[config.mk]
export PLATFORM = asap7
export DESIGN_NAME = reg_load_ctrl_flat
export DESIGN_NICKNAME = d
export VERILOG_FILES = /design/src/rtl/reg_load_ctrl_if.sv /design/src/rtl/reg_load_ctrl.sv /design/src/flat_wrapper.sv
export SDC_FILE = /design/constraint.sdc
export NUM_CORES = 1
export LEC_CHECK = 0
export BUFFER_PORTS_ARGS = -buffer_cell BUFx2_ASAP7_75t_R
export CORE_ASPECT_RATIO = 1.2
export CORE_MARGIN = 2
export CORE_UTILIZATION = 33
export CORNER = WC
export DETAILED_ROUTE_END_ITERATION = 8
export PLACE_DENSITY = 0.55
export SYNTH_ARGS = -nofsm -noshare
export SYNTH_HDL_FRONTEND = slang
export SYNTH_SLANG_ARGS = --single-unit
[constraint.sdc]
# times in ps, capacitances in fF
create_clock -name clk -period 739 [get_ports clk]
set_clock_uncertainty 20 [all_clocks]
set_input_delay 147.8 -clock clk [delete_from_list [all_inputs] [get_ports clk]]
set_output_delay 147.8 -clock clk [all_outputs]
set_load 2 [all_outputs]
[src/rtl/reg_load_ctrl_if.sv]
`default_nettype none
// ============================================================================
//  Module      : reg_load_ctrl_if
//  Description : Reader-side bundle of the parameter-load sequencer: enable
//                strobe, per-camera address-mux modes and status flags.
//  Revision    : 1.0 - initial release
// ============================================================================
interface reg_load_ctrl_if;
  logic       o_rd_enable;
  logic [1:0] o_cam0_mode;
  logic [1:0] o_cam1_mode;
  logic       o_params_valid;
  logic       o_busy;
  logic       o_load_done;

  // Sequencer side drives the bundle.
  modport master (
    output o_rd_enable, o_cam0_mode, o_cam1_mode,
           o_params_valid, o_busy, o_load_done
  );

  // Register reader / transform datapath side observes it.
  modport slave (
    input  o_rd_enable, o_cam0_mode, o_cam1_mode,
           o_params_valid, o_busy, o_load_done
  );
endinterface
`default_nettype wire

[src/rtl/reg_load_ctrl.sv]
`default_nettype none
// ============================================================================
//  Module      : reg_load_ctrl
//  Description : Debounces camera mode switches and sequences one full
//                parameter-reader sweep per reload, started on frame
//                boundaries, with ROM settle cycles before each strobe.
//  Revision    : 1.0 - initial release
// ============================================================================
module reg_load_ctrl #(
  parameter int ROM_LAT      = 1,
  parameter int DEBOUNCE_CYC = 1000000,
  parameter int SWEEP_LEN    = 128
) (
  input  logic             clk,
  input  logic             i_reset,
  input  logic [1:0]       i_cam0_mode_sw,
  input  logic [1:0]       i_cam1_mode_sw,
  input  logic             i_frame_start,
  input  logic             i_reload,
  reg_load_ctrl_if.master  rd_if
);

  localparam int c_DEB_W = $clog2(DEBOUNCE_CYC + 1);
  localparam int c_PH_W  = $clog2(SWEEP_LEN);
  localparam int c_ST_W  = $clog2(SWEEP_LEN + 1);

  localparam logic [c_DEB_W-1:0] c_DEB_LAST    = c_DEB_W'(DEBOUNCE_CYC - 1);
  localparam logic [c_PH_W-1:0]  c_PH_LAST     = c_PH_W'(SWEEP_LEN - 1);
  localparam logic [c_ST_W-1:0]  c_ST_LAST     = c_ST_W'(SWEEP_LEN - 1);
  localparam logic [c_ST_W-1:0]  c_ST_FULL     = c_ST_W'(SWEEP_LEN);
  localparam logic [3:0]         c_SETTLE_LOAD = (ROM_LAT == 0) ? 4'd0 : 4'(ROM_LAT - 1);
  localparam bit                 c_NO_SETTLE   = (ROM_LAT == 0);

  typedef enum logic [2:0] {
    ST_INIT   = 3'd0,
    ST_IDLE   = 3'd1,
    ST_SETTLE = 3'd2,
    ST_STROBE = 3'd3,
    ST_DONE   = 3'd4
  } state_t;

  // --------------------------------------------------------------------------
  // Switch synchronisers and debouncers, index 0 = camera 0, 1 = camera 1
  // --------------------------------------------------------------------------
  logic [1:0]         sw_raw    [2];
  logic [1:0]         sync1_q   [2];
  logic [1:0]         sync2_q   [2];
  logic [1:0]         cand_q    [2];
  logic [1:0]         deb_q     [2];
  logic [c_DEB_W-1:0] deb_cnt_q [2];
  logic [1:0]         w_accept;

  assign sw_raw[0] = i_cam0_mode_sw;
  assign sw_raw[1] = i_cam1_mode_sw;

  // A new value is accepted on its DEBOUNCE_CYC-th consecutive identical sample.
  always_comb begin
    w_accept = '0;
    for (int c = 0; c < 2; c++) begin
      w_accept[c] = (sync2_q[c] != deb_q[c]) && (sync2_q[c] == cand_q[c]) &&
                    (deb_cnt_q[c] == c_DEB_LAST);
    end
  end

  // Two-flop synchronise each switch bit, then count a stable candidate.
  always_ff @(posedge clk) begin
    if (i_reset) begin
      for (int c = 0; c < 2; c++) begin
        sync1_q[c]   <= '0;
        sync2_q[c]   <= '0;
        cand_q[c]    <= '0;
        deb_q[c]     <= '0;
        deb_cnt_q[c] <= '0;
      end
    end else begin
      for (int c = 0; c < 2; c++) begin
        sync1_q[c] <= sw_raw[c];
        sync2_q[c] <= sync1_q[c];
        if (sync2_q[c] == deb_q[c]) begin
          deb_cnt_q[c] <= '0;
        end else if (w_accept[c]) begin
          deb_q[c]     <= sync2_q[c];
          deb_cnt_q[c] <= '0;
        end else if ((sync2_q[c] != cand_q[c]) || (deb_cnt_q[c] == '0)) begin
          // Fresh candidate or a glitch to another value: this sample is the first.
          cand_q[c]    <= sync2_q[c];
          deb_cnt_q[c] <= c_DEB_W'(1);
        end else begin
          deb_cnt_q[c] <= deb_cnt_q[c] + c_DEB_W'(1);
        end
      end
    end
  end

  // --------------------------------------------------------------------------
  // Sweep sequencer
  // --------------------------------------------------------------------------
  state_t             state_q;
  logic               rd_en_q;
  logic               busy_q;
  logic               valid_q;
  logic               done_q;
  logic               pending_q;
  logic [1:0]         mode0_q;
  logic [1:0]         mode1_q;
  logic [3:0]         settle_q;
  logic [c_ST_W-1:0]  strb_q;
  logic [c_PH_W-1:0]  phase_q;
  logic [c_PH_W-1:0]  phase_d;
  logic               w_event;
  logic               w_sweep_done;
  logic               w_start;
  logic               w_step;

  assign w_event      = i_reload | (|w_accept);
  assign phase_d      = (phase_q == c_PH_LAST) ? '0 : phase_q + c_PH_W'(1);
  // strb_q excludes the strobe being issued now, hence the compare against LEN-1.
  assign w_sweep_done = (strb_q >= c_ST_LAST) && (phase_d == '0);
  // Pending is looked at as registered, so a same-cycle event waits a frame.
  assign w_start      = (state_q == ST_INIT) ||
                        ((state_q == ST_IDLE) && pending_q && i_frame_start);
  assign w_step       = w_start || ((state_q == ST_STROBE) && !w_sweep_done);

  // Mirrors the reader's own unreset counter: it advances on every enable the
  // reader sees, including one in a cycle where reset is asserted. It relies on
  // power-up clearing, exactly as the reader's counter does.
  always_ff @(posedge clk) begin
    if (rd_en_q) begin
      phase_q <= phase_d;
    end
  end

  // Sweep FSM with registered outputs; each step is settle cycles then one strobe.
  always_ff @(posedge clk) begin
    if (i_reset) begin
      state_q   <= ST_INIT;
      rd_en_q   <= 1'b0;
      busy_q    <= 1'b0;
      valid_q   <= 1'b0;
      done_q    <= 1'b0;
      pending_q <= 1'b0;
      mode0_q   <= 2'b00;
      mode1_q   <= 2'b00;
      settle_q  <= '0;
      strb_q    <= '0;
    end else begin
      rd_en_q   <= 1'b0;
      done_q    <= 1'b0;
      pending_q <= pending_q | w_event;

      if (w_start) begin
        mode0_q   <= deb_q[0];
        mode1_q   <= deb_q[1];
        pending_q <= w_event;  // an event landing on the start edge is kept
        busy_q    <= 1'b1;
        valid_q   <= 1'b0;
        strb_q    <= '0;
      end else if ((state_q == ST_STROBE) && (strb_q != c_ST_FULL)) begin
        strb_q    <= strb_q + c_ST_W'(1);
      end

      if (w_step) begin
        if (c_NO_SETTLE) begin
          state_q <= ST_STROBE;
          rd_en_q <= 1'b1;
        end else begin
          state_q  <= ST_SETTLE;
          settle_q <= c_SETTLE_LOAD;
        end
      end else begin
        case (state_q)
          ST_IDLE: state_q <= ST_IDLE;
          ST_SETTLE: begin
            if (settle_q == '0) begin
              state_q <= ST_STROBE;
              rd_en_q <= 1'b1;
            end else begin
              settle_q <= settle_q - 4'd1;
            end
          end
          ST_STROBE: begin
            // Only reached here when the sweep is complete.
            state_q <= ST_DONE;
            done_q  <= 1'b1;
            valid_q <= 1'b1;
            busy_q  <= 1'b0;
          end
          ST_DONE: state_q <= ST_IDLE;
          default: state_q <= ST_INIT;
        endcase
      end
    end
  end

  assign rd_if.o_rd_enable    = rd_en_q;
  assign rd_if.o_cam0_mode    = mode0_q;
  assign rd_if.o_cam1_mode    = mode1_q;
  assign rd_if.o_params_valid = valid_q;
  assign rd_if.o_busy         = busy_q;
  assign rd_if.o_load_done    = done_q;

endmodule
`default_nettype wire
[src/flat_wrapper.sv]
// flat-port wrapper written by rule: the top's interface ports become plain ports
module reg_load_ctrl_flat 
#(
  parameter int ROM_LAT      = 1,
  parameter int DEBOUNCE_CYC = 1000000,
  parameter int SWEEP_LEN    = 128
)
  (clk, i_reset, i_cam0_mode_sw, i_cam1_mode_sw, i_frame_start, i_reload, rd_if_o_rd_enable, rd_if_o_cam0_mode, rd_if_o_cam1_mode, rd_if_o_params_valid, rd_if_o_busy, rd_if_o_load_done);
  reg_load_ctrl_if rd_if_i ();
  input  logic clk;
  input  logic i_reset;
  input  logic [1:0] i_cam0_mode_sw;
  input  logic [1:0] i_cam1_mode_sw;
  input  logic i_frame_start;
  input  logic i_reload;
  output wire logic [$bits(rd_if_i.o_rd_enable)-1:0] rd_if_o_rd_enable;
  output wire logic [$bits(rd_if_i.o_cam0_mode)-1:0] rd_if_o_cam0_mode;
  output wire logic [$bits(rd_if_i.o_cam1_mode)-1:0] rd_if_o_cam1_mode;
  output wire logic [$bits(rd_if_i.o_params_valid)-1:0] rd_if_o_params_valid;
  output wire logic [$bits(rd_if_i.o_busy)-1:0] rd_if_o_busy;
  output wire logic [$bits(rd_if_i.o_load_done)-1:0] rd_if_o_load_done;
  assign rd_if_o_rd_enable = rd_if_i.o_rd_enable;
  assign rd_if_o_cam0_mode = rd_if_i.o_cam0_mode;
  assign rd_if_o_cam1_mode = rd_if_i.o_cam1_mode;
  assign rd_if_o_params_valid = rd_if_i.o_params_valid;
  assign rd_if_o_busy = rd_if_i.o_busy;
  assign rd_if_o_load_done = rd_if_i.o_load_done;
  reg_load_ctrl #(.ROM_LAT(ROM_LAT), .DEBOUNCE_CYC(DEBOUNCE_CYC), .SWEEP_LEN(SWEEP_LEN)) u_core (.clk(clk), .i_reset(i_reset), .i_cam0_mode_sw(i_cam0_mode_sw), .i_cam1_mode_sw(i_cam1_mode_sw), .i_frame_start(i_frame_start), .i_reload(i_reload), .rd_if(rd_if_i));
endmodule
==> implementation parameters, run 1 <==
Parameter                              Value

Status
  Run status ... complete, no violations

Setup path
  Worst reg2reg startpoint ... u_core.deb_cnt_q[1][0]$_SDFF_PN0_
  Worst Reg2Reg Path Length in Cells ... 5
  Arrival time of the worst setup path ... 604 ps
  Setup slack, reg-to-reg ... 208 ps
  Critical R2R Capture ... u_core.deb_cnt_q[1][19]$_SDFF_PN0_
  Kind of end point of the critical path ... register
  Top fanout value on the critical path ... 19
  Setup Crit Path Kind ... register to register
  Required time reported for the critical path endpoint ... 812 ps
  Kind of launch point of the worst setup path ... register

Floorplan
  Standard cell core area ... 166 um2
  Io pins ... 16
  Initial core utilization ... 33.8%
  Die width ... 15.9 um
  Die boundary height ... 18.3 um
  Die Area ... 291 um2
  # rows ... 52

Place
  Post-place setup slack ... 211 ps
  Standard cell area after detailed placement ... 58.5 um2
  Routability cong. ... 0.522
  HPWL after detailed placement ... 594 um
  Cells after DPL ... 503
  Buffers on Ports ... 15

Pwr
  Leakage dissipation ... 767 nW
  Highest ir drop seen on vdd ... 0.951 mV
  Combinational fraction of design power ... 9.5%
  Switching component of the power ... 0.0543 mW
  Switching Share ... 22.7%
  Power density over cell area ... 3920 nW/um2
  Share of power burned in registers ... 52.8%
  Clock network power share ... 37.7%
  P_int ... 0.184 mW

Synthesis
  Library cell with the largest summed area after synthesis ... DFFHQNx1
  Flip-flop cell with the highest count after synthesis ... DFFHQNx1
  Most frequently used cell type in the post-synthesis netlist ... DFFHQNx1
  Register bit total from synthesis ... 87
  Fraction of synthesis flops using an asynchronous set or reset pin ... 0%
  Post-Syn Instances ... 406
  Yosys warning total ... 1
  Share of Yosys cell area claimed by the top area cell type ... 45.3%
  Avg Cell Area, Syn ... 0.138 um2
  Leading cell types by total area after synthesis ... DFFHQNx1, AND3x1, NAND2x1, OR3x1, XOR2x2
  Syn_nets ... 414
  Cell variety after synth ... 30
  Part of the Yosys area used for sequential elements ... 45.3%
  Mapped cell area ... 56.1 um2
  Synth top cells by count ... DFFHQNx1, AND3x1, NAND2x1

Clocking
  Root cell of the clock tree ... BUFx4
  Clk pin slew, worst setup/hold paths ... 44 ps
  TritonCTS clock tree ... built
  Clock latency of the later-clocked register in the worst-skew pair ... 97 ps
  Number of buffers inserted by hold repair at cts ... 0
  Setup Fix Bufs, Post-CTS ... 0
  Max Root-Sink Buffers ... 2
  Number of H-tree branching levels ... 3
  Total CTS buffers ... 9
  Total of cells resized after clock tree synthesis ... 0
  Sink count of the clock tree ... 87

Cells and area
  Total non-filler cell area in the finished layout ... 61.0 um2
  Ant diodes ... 0
  Fraction of final layout cells with drive strength greater than 1 ... 28.4%
  Count of nets after finishing ... 418
  Finished Core Util ... 36.7%
  Final instance count without filler cells ... 519
  Area growth from synthesis to layout ... 8.84%

Drt
  Wirelength per Cell ... 1.61 um
  Antenna Violating Nets Remaining ... 0
  Initial DRC count ... 62
  Number of vias after detailed routing ... 3267
  Detailed-routing iteration count for the pre-antenna-repair pass ... 4
  Post-route DRC violation count ... 0
  Avg Vias per Cell ... 6.29
  Total detailed-routing wirelength ... 833 um

Flow run
  Max-capacitance violation count ... 0

Global route
  Global-route wire length before repair ... 1410 um
  Sum of overflow across all layers after global routing ... 0
  Maximum number of pins on one net before global-route repair ... 20
  Overall fraction of global-route tracks in use ... 3.66%
  Number of global-route vias before repair ... 3143

Worst hold path
  Worst hold-check path type ... register to register
  Hold Path Depth ... 1
  Worst Hold Path EP ... u_core.sync2_q[0][3]$_SDFF_PP0_
  Hold Path Origin ... u_core.sync1_q[0][3]$_SDFF_PP0_

Timing
  Final critical-path required period ... 531 ps
  Max-slew headroom at the worst pin ... 35.5%
  Post-Route Setup TNS ... 0 ps
  Final Hold Vio Count ... 0
  Final cycle utilization of the critical path ... 71.9%
  Setup repair after global routing missed its margin ... no
  Fmax ... 1880 MHz
  Transition time of the tightest slew-check pin ... 206 ps
  Final WS setup ... 208 ps
  Total count of max-transition violations in the final report ... 0
  Total setup violations reported at the end of the flow ... 0
[layer usage]
| layer | vias up | part of all wire [%] | routed length (um) | track usage [%] |
|---|---|---|---|---|
| M2 | 1748 | 44 | 366 | 7.97 |
| M1 | 1407 | - | - | - |
| M4 | 20 | 5.2 | 43 | 1.38 |
| M3 | 92 | 48 | 398 | 6.95 |
| M7 | - | 0 | 0 | 0 |
| M5 | 0 | 3.1 | 26 | 1.64 |
| M6 | 0 | 0 | 0 | 0 |
[layout by cell type (no fill, tap or decap), types with 7 or more instances in the layout]
| cell type | synthesis | routed |
|---|---|---|
| OR3x1 | 26 | 26 |
| XOR2x2 | 14 | 14 |
| OR4x1 | 16 | 16 |
| OR2x2 | 13 | 13 |
| BUFx4 | 0 | 9 |
| NOR2x1 | 13 | 13 |
| AND4x1 | 12 | 12 |
| OAI21x1 | 13 | 13 |
| DFFHQNx1 | 87 | 87 |
| AO21x1 | 7 | 7 |
| BUFx2 | 19 | 16 |
| INVx1 | 20 | 20 |
| XNOR2x2 | 10 | 10 |
| NAND2x1 | 43 | 43 |
| OA211x2 | 13 | 13 |
| AND2x2 | 20 | 20 |
| AND3x1 | 47 | 47 |
[worst max-delay path: stages, from the launching register on]
cell      delay, ps
DFFHQNx1        115
OR5x1            96
OR2x2            54
OR5x1            82
AND3x1           92
AND2x2           65
[worst max-delay path by stage]
| stage | from | to | slack [ps] | cells after the start |
|---|---|---|---|---|
| 6_report | u_core.deb_cnt_q[1][0]$_SDFF_PN0_ | u_core.deb_cnt_q[1][19]$_SDFF_PN0_ | 208 | 5 |
| 5_1_grt | u_core.deb_cnt_q[1][0]$_SDFF_PN0_ | u_core.deb_cnt_q[1][17]$_SDFF_PN0_ | 189 | 5 |
| 4_1_cts | u_core.deb_cnt_q[1][0]$_SDFF_PN0_ | u_core.deb_cnt_q[1][17]$_SDFF_PN0_ | 206 | 5 |
| 3_5_place_dp | u_core.deb_cnt_q[0][0]$_SDFF_PN0_ | u_core.deb_cnt_q[0][14]$_SDFF_PN0_ | 211 | 5 |
| 3_3_place_gp | u_core.deb_cnt_q[0][0]$_SDFF_PN0_ | u_core.deb_cnt_q[0][14]$_SDFF_PN0_ | 215 | 5 |
| 2_1_floorplan | u_core.deb_cnt_q[0][0]$_SDFF_PN0_ | u_core.deb_cnt_q[0][12]$_SDFF_PN0_ | 234 | 6 |
[cell type report]
class / count / area (um2)
fillers: 781 / 105
multi-input cells: 276 / 28.0
flip-flops and latches: 87 / 25.4
well taps: 104 / 3.03
clock buffers: 12 / 2.23
repair buffers: 16 / 1.17
inverters: 20 / 0.875
clock inverters: 4 / 0.321
[per-stage QoR]
step | total power [mW] | hold WS, ps
after floorplan | 0.152 | 51.7
after global placement | 0.154 | 52.1
after detailed placement | 0.154 | 52.7
after CTS | 0.241 | 48.1
after global routing | 0.246 | 44.1
final | 0.239 | 47.1
[power by group through the flow]
stage          combinational, mW  sequential, mW  clock [mW]
2_1_floorplan             0.0216           0.130           0
3_3_place_gp              0.0229           0.131           0
3_5_place_dp              0.0231           0.131           0
4_1_cts                   0.0231           0.126      0.0918
5_1_grt                   0.0242           0.127      0.0951
6_report                  0.0228           0.126      0.0902
[cell families (layout without fill, tap and decap cells)]
family                 after synthesis  after routing  share of synthesized area, %
buffers and inverters               43             52                          4.76
AND/OR/NAND/NOR                    206            206                          33.8
flip-flops                          87             87                          45.3
XOR/XNOR                            24             24                          6.87
AO/OA/AOI/OAI                       46             46                          9.34
[registers in the layout, summed over array words and instances (netlist names)]
name	cells
u_core.rd_if.o_rd_enable	1
u_core.rd_if.o_cam1_mode	2
u_core.deb_q	4
u_core.state_q	3
u_core.sync2_q	4
u_core.strb_q	8
u_core.pending_q	1
u_core.sync1_q	4
u_core.rd_if.o_params_valid	1
u_core.cand_q	4
u_core.settle_q	4
u_core.rd_if.o_cam0_mode	2
u_core.phase_q	7
u_core.rd_if.o_busy	1
u_core.deb_cnt_q	40
u_core.rd_if.o_load_done	1
Power figures use the tool's default switching activity.
==> inputs of run 2 (changes only) <==
- ABC_AREA: not set -> 1
- clock period: 739 -> 520 ps (I/O delays scaled with it)
==> run 2 against run 1 <==
Against the previous run:
- core utilization rose by 0.64 points
- highest routed layer unchanged
- via count increased by 19%
- count of clock-buffer cells in the layout is 3 higher
- combinational power rose by 68%
- critical endpoint is now u_core.deb_cnt_q[1][8]$_SDFF_PN0_
==> implementation parameters, run 2 <==
Parameter                              Value

Cells and area
  Fraction of final layout cells with drive strength greater than 1 ... 22.4% (was 28.4%)
  Count of nets after finishing ... 553 (was 418)
  Commonest non-fill, non-tap cells in the layout ... DFFHQNx1, INVx1, NAND2x1 (was DFFHQNx1, AND3x1, NAND2x1)
  Largest registers ... u_core.deb_cnt_q: 40 flops, u_core.strb_q: 8 flops, u_core.phase_q: 7 flops (unchanged)
  Area growth from synthesis to layout ... 9.52% (was 8.84%)
  Total non-filler cell area in the finished layout ... 72.7 um2 (was 61.0 um2)
  Most frequent standard cell in the layout excluding fill and tap cells ... DFFHQNx1 (unchanged)
  Top register by number of flip-flops ... u_core.deb_cnt_q (unchanged)
  Ant diodes ... 0 (unchanged)
  Flip-flop count of the largest register, all copies and words added ... 40 (unchanged)

Synthesis
  Synth top cells by count ... DFFHQNx1, INVx1, NAND2x1 (was DFFHQNx1, AND3x1, NAND2x1)
  Flip-flop cell with the highest count after synthesis ... DFFHQNx1 (unchanged)
  Fraction of synthesis flops using an asynchronous set or reset pin ... 0% (unchanged)
  Most frequently used cell type in the post-synthesis netlist ... DFFHQNx1 (unchanged)
  Register bit total from synthesis ... 87 (unchanged)
  Share of Yosys cell area claimed by the top area cell type ... 38.2% (was 45.3%)
  Post-Syn Instances ... 519 (was 406)
  Leading cell types by total area after synthesis ... DFFHQNx1, NAND2x1, NOR2x1, XOR2x2, AND3x1 (was DFFHQNx1, AND3x1, NAND2x1, OR3x1, XOR2x2)
  Mapped cell area ... 66.3 um2 (was 56.1 um2)
  Cell variety after synth ... 33 (was 30)
  Syn_nets ... 527 (was 414)
  Avg Cell Area, Syn ... 0.128 um2 (was 0.138 um2)
  Yosys warning total ... 1 (unchanged)
  Part of the Yosys area used for sequential elements ... 38.2% (was 45.3%)
  Library cell with the largest summed area after synthesis ... DFFHQNx1 (unchanged)

Clocking
  Clock latency of the later-clocked register in the worst-skew pair ... 95 ps (was 97 ps)
  Max Root-Sink Buffers ... 2 (unchanged)
  Number of buffers inserted by hold repair at cts ... 0 (unchanged)
  Total CTS buffers ... 9 (unchanged)
  Setup Fix Bufs, Post-CTS ... 0 (unchanged)
  Number of H-tree branching levels ... 3 (unchanged)
  TritonCTS clock tree ... built (unchanged)
  Root cell of the clock tree ... BUFx4 (unchanged)
  Total of cells resized after clock tree synthesis ... 0 (unchanged)
  Sink count of the clock tree ... 87 (unchanged)
  Clk pin slew, worst setup/hold paths ... 38 ps (was 44 ps)

Setup path
  Top fanout value on the critical path ... 9 (was 19)
  Required time reported for the critical path endpoint ... 574 ps (was 812 ps)
  Arrival time of the worst setup path ... 526 ps (was 604 ps)
  Worst Reg2Reg Path Length in Cells ... 8 (was 5)
  Kind of launch point of the worst setup path ... register (unchanged)
  Setup Crit Path Kind ... register to register (unchanged)
  Kind of end point of the critical path ... register (unchanged)

Pwr
  Power density over cell area ... 4430 nW/um2 (was 3920 nW/um2)
  Highest ir drop seen on vdd ... 1.51 mV (was 0.951 mV)
  Total Power Consumption ... 0.322 mW (was 0.239 mW)
  Leakage dissipation ... 881 nW (was 767 nW)

Status
  Run status ... complete, no violations (unchanged)

Timing
  Final Hold Vio Count ... 0 (unchanged)
  Post-Route Setup TNS ... 0 ps (unchanged)
  Max-slew headroom at the worst pin ... 65.8% (was 35.5%)
  Transition time of the tightest slew-check pin ... 110 ps (was 206 ps)
  Total setup violations reported at the end of the flow ... 0 (unchanged)
  Setup repair after global routing missed its margin ... no (unchanged)
  Fmax ... 2120 MHz (was 1880 MHz)
  Total count of max-transition violations in the final report ... 0 (unchanged)
  Final critical-path required period ... 472 ps (was 531 ps)
  Final WS setup ... 47.6 ps (was 208 ps)
  Final cycle utilization of the critical path ... 90.9% (was 71.9%)

Place
  Buffers on Ports ... 15 (unchanged)
  Post-place setup slack ... 46.7 ps (was 211 ps)
  Routability cong. ... 0.533 (was 0.522)
  HPWL after detailed placement ... 830 um (was 594 um)
  Standard cell area after detailed placement ... 70.7 um2 (was 58.5 um2)

Floorplan
  Initial core utilization ... 34.1% (was 33.8%)
  Io pins ... 16 (unchanged)
  Die boundary height ... 19.5 um (was 18.3 um)
  Die width ... 16.9 um (was 15.9 um)
  # rows ... 56 (was 52)
  Standard cell core area ... 194 um2 (was 166 um2)
  Die Area ... 331 um2 (was 291 um2)

Global route
  Global-route wire length before repair ... 1760 um (was 1410 um)
  Maximum number of pins on one net before global-route repair ... 14 (was 20)
  Sum of overflow across all layers after global routing ... 0 (unchanged)
  Number of global-route vias before repair ... 3824 (was 3143)
  Overall fraction of global-route tracks in use ... 4.05% (was 3.66%)

Drt
  Detailed-routing iteration count for the pre-antenna-repair pass ... 3 (was 4)
  Number of vias after detailed routing ... 3901 (was 3267)
  Avg Vias per Cell ... 5.89 (was 6.29)
  M4 WL ... 39 um (was 43 um)
  Length of routed wiring on M2 ... 468 um (was 366 um)
  Post-route DRC violation count ... 0 (unchanged)
  Detailed-routed wire length on M3 ... 521 um (was 398 um)
  Wirelength per Cell ... 1.59 um (was 1.61 um)
  Antenna Violating Nets Remaining ... 0 (unchanged)
  Total detailed-routing wirelength ... 1060 um (was 833 um)
  Initial DRC count ... 28 (was 62)

Flow run
  Max-capacitance violation count ... 0 (unchanged)

Worst hold path
  Hold Path Depth ... 2 (was 1)
  Worst hold-check path type ... input port to register (was register to register)
run 2: cell count changes after synthesis, sizes merged, moves of 9 or more:
cell	change
NAND3	+13
AO21	+14
BUF	-17
INV	+65
OA211	-12
NOR2	+44
OR4	-13
OR2	-13
XOR2	+10
NOR3	+9
OR3	-16
NAND2	+19
AOI21	+15
run 2: kinds of logic (layout without fill, tap and decap cells):
| kind of cell | after synthesis | in the layout | share of synthesized area [%] |
|---|---|---|---|
| simple gates | 237 | 237 | 35.7 |
| buf+inv | 91 | 122 | 6.53 |
| flops | 87 | 87 | 38.2 |
| compound gates | 73 | 73 | 12.1 |
| xor+xnor | 31 | 31 | 7.49 |
run 2: area by class of cell:
type / instances / area [um2]
repair buffers: 21 / 1.60
well taps: 112 / 3.27
multi-input cells: 341 / 36.6
fillers: 949 / 122
flip-flops and latches: 87 / 25.4
clock inverters: 1 / 0.0729
inverters: 85 / 3.81
clock buffers: 15 / 1.90
run 2: critical path, cell delays in order (launching register included):
cell      delay [ps]
DFFHQNx1         103
NOR2x1            48
NAND2x2           42
NOR2x1            36
NAND3x1           35
OAI21x1           28
NOR2x1            36
BUFx2             58
AND3x1            45
run 2: power by group:
group	switching, mW	internal (mW)	leakage (nW)	total (mW)
Clock	0.0518	0.0534	34.8	0.105
Sequential	0.00774	0.170	228	0.178
Combinational	0.0185	0.0191	619	0.0382
run 2: final timing paths:
path / from / endpoint / slack, ps
worst min-delay path: i_cam0_mode_sw[1] / u_core.sync1_q[0][1]$_SDFF_PP0_ / 16
worst min register to register: u_core.sync1_q[0][0]$_SDFF_PP0_ / u_core.sync2_q[0][0]$_SDFF_PP0_ / 52
worst max register to register: u_core.deb_cnt_q[1][0]$_SDFF_PN0_ / u_core.deb_cnt_q[1][8]$_SDFF_PN0_ / 48
worst max-delay path: u_core.deb_cnt_q[1][0]$_SDFF_PN0_ / u_core.deb_cnt_q[1][8]$_SDFF_PN0_ / 48
run 2: per-stage QoR:
| stage | hold slack, ps | util (%) | instances |
|---|---|---|---|
| 2_1_floorplan | 51.7 | - | 519 |
| 3_3_place_gp | 52.7 | 36.4 | 646 |
| 3_5_place_dp | 52.1 | 36.4 | 646 |
| 4_1_cts | 11.4 | 37.4 | 662 |
| 5_1_grt | 8.20 | 37.4 | 662 |
| 6_report | 15.6 | 37.4 | 662 |
run 2: metal layers:
metal  vias up  track usage, %  share of wire [%]
M1        1701               -                  -
M2        2093            8.98                 44
M3          84            8.10                 49
M4          23            1.12                3.7
M5           0            1.50                2.4
M6           0               0                  0
M7           -               0                  0
==> inputs of run 3 (changes only) <==
- CAP_MARGIN: not set -> 20
- clock period: 520 -> 546 ps (I/O delays scaled with it)
==> run 3 against run 2 <==
Against the previous run:
- worst setup slack better by 9.5 ps
- final cell count fell by 0.15%
- first-iteration DRC count increased by 32%
- global-route usage about the same
- sequential cell count did not move
- critical path depth increased by 1
- non-clock buffer count fell by 1
- core utilization grew 0.25 points
- die area did not move
- critical path type unchanged
- largest power group unchanged
==> implementation parameters, run 3 (synthesized netlist as in run 2, its figures left out) <==
Parameter                              Value

Status
  Run status ... complete, no violations (unchanged)

Timing
  Total setup violations reported at the end of the flow ... 0 (unchanged)
  Final critical-path required period ... 489 ps (was 472 ps)
  Setup repair after global routing missed its margin ... no (unchanged)
  Final Hold Vio Count ... 0 (unchanged)
  Total count of max-transition violations in the final report ... 0 (unchanged)
  Transition time of the tightest slew-check pin ... 118 ps (was 110 ps)
  Post-Route Setup TNS ... 0 ps (unchanged)
  Final cycle utilization of the critical path ... 89.5% (was 90.9%)
  Fmax ... 2050 MHz (was 2120 MHz)
  Min Hold Slack ... 18.0 ps (was 15.6 ps)
  Max-slew headroom at the worst pin ... 63.3% (was 65.8%)

Floorplan
  Die boundary height ... 19.5 um (unchanged)
  Io pins ... 16 (unchanged)
  Initial core utilization ... 34.1% (unchanged)
  Die Area ... 331 um2 (unchanged)
  Die width ... 16.9 um (unchanged)
  Standard cell core area ... 194 um2 (unchanged)
  # rows ... 56 (unchanged)

Setup path
  Slowest stage cell, crit path ... DFFHQNx1 (unchanged)
  Required time reported for the critical path endpoint ... 600 ps (was 574 ps)
  Delay contributed by the slowest stage of the critical path ... 104 ps (was 103 ps)
  Kind of end point of the critical path ... register (unchanged)
  Arrival time of the worst setup path ... 543 ps (was 526 ps)
  Setup Crit Path Kind ... register to register (unchanged)
  Kind of launch point of the worst setup path ... register (unchanged)
  Crit-path cells ... NOR2x1, NAND2x2, NOR2x1, NAND3x1, OAI21x1, NOR2x1, BUFx2, NAND2x1, AOI21x1 (was NOR2x1, NAND2x2, NOR2x1, NAND3x1, OAI21x1, NOR2x1, BUFx2, AND3x1)
  Startpoint of the worst setup timing path ... u_core.deb_cnt_q[1][0]$_SDFF_PN0_ (unchanged)
  Most frequent cell on the critical path ... NOR2x1 (unchanged)
  Worst reg2reg startpoint ... u_core.deb_cnt_q[1][0]$_SDFF_PN0_ (unchanged)
  Top fanout value on the critical path ... 8 (was 9)

Pwr
  Leakage dissipation ... 890 nW (was 881 nW)
  Power density over cell area ... 4530 nW/um2 (was 4430 nW/um2)
  Total Power Consumption ... 0.331 mW (was 0.322 mW)
  Highest ir drop seen on vdd ... 1.40 mV (was 1.51 mV)

Clocking
  Max Root-Sink Buffers ... 2 (unchanged)
  Root cell of the clock tree ... BUFx4 (unchanged)
  Setup Fix Bufs, Post-CTS ... 0 (unchanged)
  Total CTS buffers ... 9 (unchanged)
  Clk pin slew, worst setup/hold paths ... 43 ps (was 38 ps)
  Sink count of the clock tree ... 87 (unchanged)
  Number of H-tree branching levels ... 3 (unchanged)
  Clock latency of the later-clocked register in the worst-skew pair ... 97 ps (was 95 ps)
  Number of buffers inserted by hold repair at cts ... 0 (unchanged)
  Total of cells resized after clock tree synthesis ... 0 (unchanged)
  TritonCTS clock tree ... built (unchanged)

Cells and area
  Area growth from synthesis to layout ... 10.2% (was 9.52%)
  Count of nets after finishing ... 552 (was 553)
  Commonest non-fill, non-tap cells in the layout ... DFFHQNx1, INVx1, NAND2x1 (unchanged)
  Largest registers ... u_core.deb_cnt_q: 40 flops, u_core.strb_q: 8 flops, u_core.phase_q: 7 flops (unchanged)
  Fraction of final layout cells with drive strength greater than 1 ... 22.2% (was 22.4%)
  Ant diodes ... 0 (unchanged)
  Final instance count without filler cells ... 661 (was 662)
  Flip-flop count of the largest register, all copies and words added ... 40 (unchanged)
  Most frequent standard cell in the layout excluding fill and tap cells ... DFFHQNx1 (unchanged)
  Top register by number of flip-flops ... u_core.deb_cnt_q (unchanged)

Global route
  Global-route wire length before repair ... 1780 um (was 1760 um)
  Number of global-route vias before repair ... 3886 (was 3824)
  Sum of overflow across all layers after global routing ... 0 (unchanged)
  Maximum number of pins on one net before global-route repair ... 18 (was 14)
  Overall fraction of global-route tracks in use ... 4.08% (was 4.05%)

Place
  Buffers on Ports ... 15 (unchanged)
  Routability cong. ... 0.537 (was 0.533)
  HPWL after detailed placement ... 832 um (was 830 um)
  Cells after DPL ... 645 (was 646)

Drt
  Initial DRC count ... 37 (was 28)
  Detailed-routing iteration count for the pre-antenna-repair pass ... 3 (unchanged)
  Avg Vias per Cell ... 5.91 (was 5.89)
  Number of vias after detailed routing ... 3904 (was 3901)
  M4 WL ... 48 um (was 39 um)
  Antenna Violating Nets Remaining ... 0 (unchanged)
  Detailed-routed wire length on M3 ... 525 um (was 521 um)
  Total detailed-routing wirelength ... 1060 um (about the same)
  Wirelength per Cell ... 1.61 um (was 1.59 um)
  Length of routed wiring on M2 ... 471 um (was 468 um)
  Post-route DRC violation count ... 0 (unchanged)

Worst hold path
  Hold Path Origin ... i_cam0_mode_sw[0] (was i_cam0_mode_sw[1])
  Worst hold-check path type ... input port to register (unchanged)

Flow run
  Max-capacitance violation count ... 0 (unchanged)
==> run 3: worst paths after layout <==
path / end / slack (ps) / depth (start not counted)
worst min register to register: u_core.sync2_q[0][0]$_SDFF_PP0_ / 52 / 1
worst max-delay path: u_core.deb_cnt_q[1][12]$_SDFF_PN0_ / 57 / 9
worst min-delay path: u_core.sync1_q[0][0]$_SDFF_PP0_ / 18 / 2
worst max register to register: u_core.deb_cnt_q[1][12]$_SDFF_PN0_ / 57 / 9
==> run 3: layer usage <==
metal | part of all wire, % | GRT usage, %
M5 | 1.8 | 1.16
M2 | 44 | 9.29
M3 | 49 | 8.13
M7 | 0 | 0
M4 | 4.5 | 1.24
M6 | 0 | 0
==> run 3: critical path, delay by kind of cell (launching register included) <==
family | cells | cell delay, ps
flip-flops | 1 | 104
buffers and inverters | 1 | 58
AND/OR/NAND/NOR | 6 | 235
AO/OA/AOI/OAI | 2 | 47
==> run 3: stage by stage <==
step           utilization [%]  setup slack, ps  cell area, um2
2_1_floorplan                -              101            66.3
3_3_place_gp              36.3             68.1            70.5
3_5_place_dp              36.3             62.6            70.5
4_1_cts                   37.6             54.6            73.1
5_1_grt                   37.6             22.2            73.1
6_report                  37.6             57.1            73.1
==> run 3: area by class of cell <==
type                       count  area [um2]
clock buffer                  13        2.30
clock inverter                 3       0.292
fill                         922         121
inverter                      85        3.81
multi-input combinational    341        36.6
sequential                    87        25.4
tap                          112        3.27
timing repair buffer          20        1.46
==> run 3: where the power goes <==
part           switching, mW  total (mW)  internal [mW]
clock network         0.0549       0.125         0.0704
logic                 0.0175      0.0363         0.0181
registers            0.00750       0.170          0.162
total                 0.0800       0.331          0.250
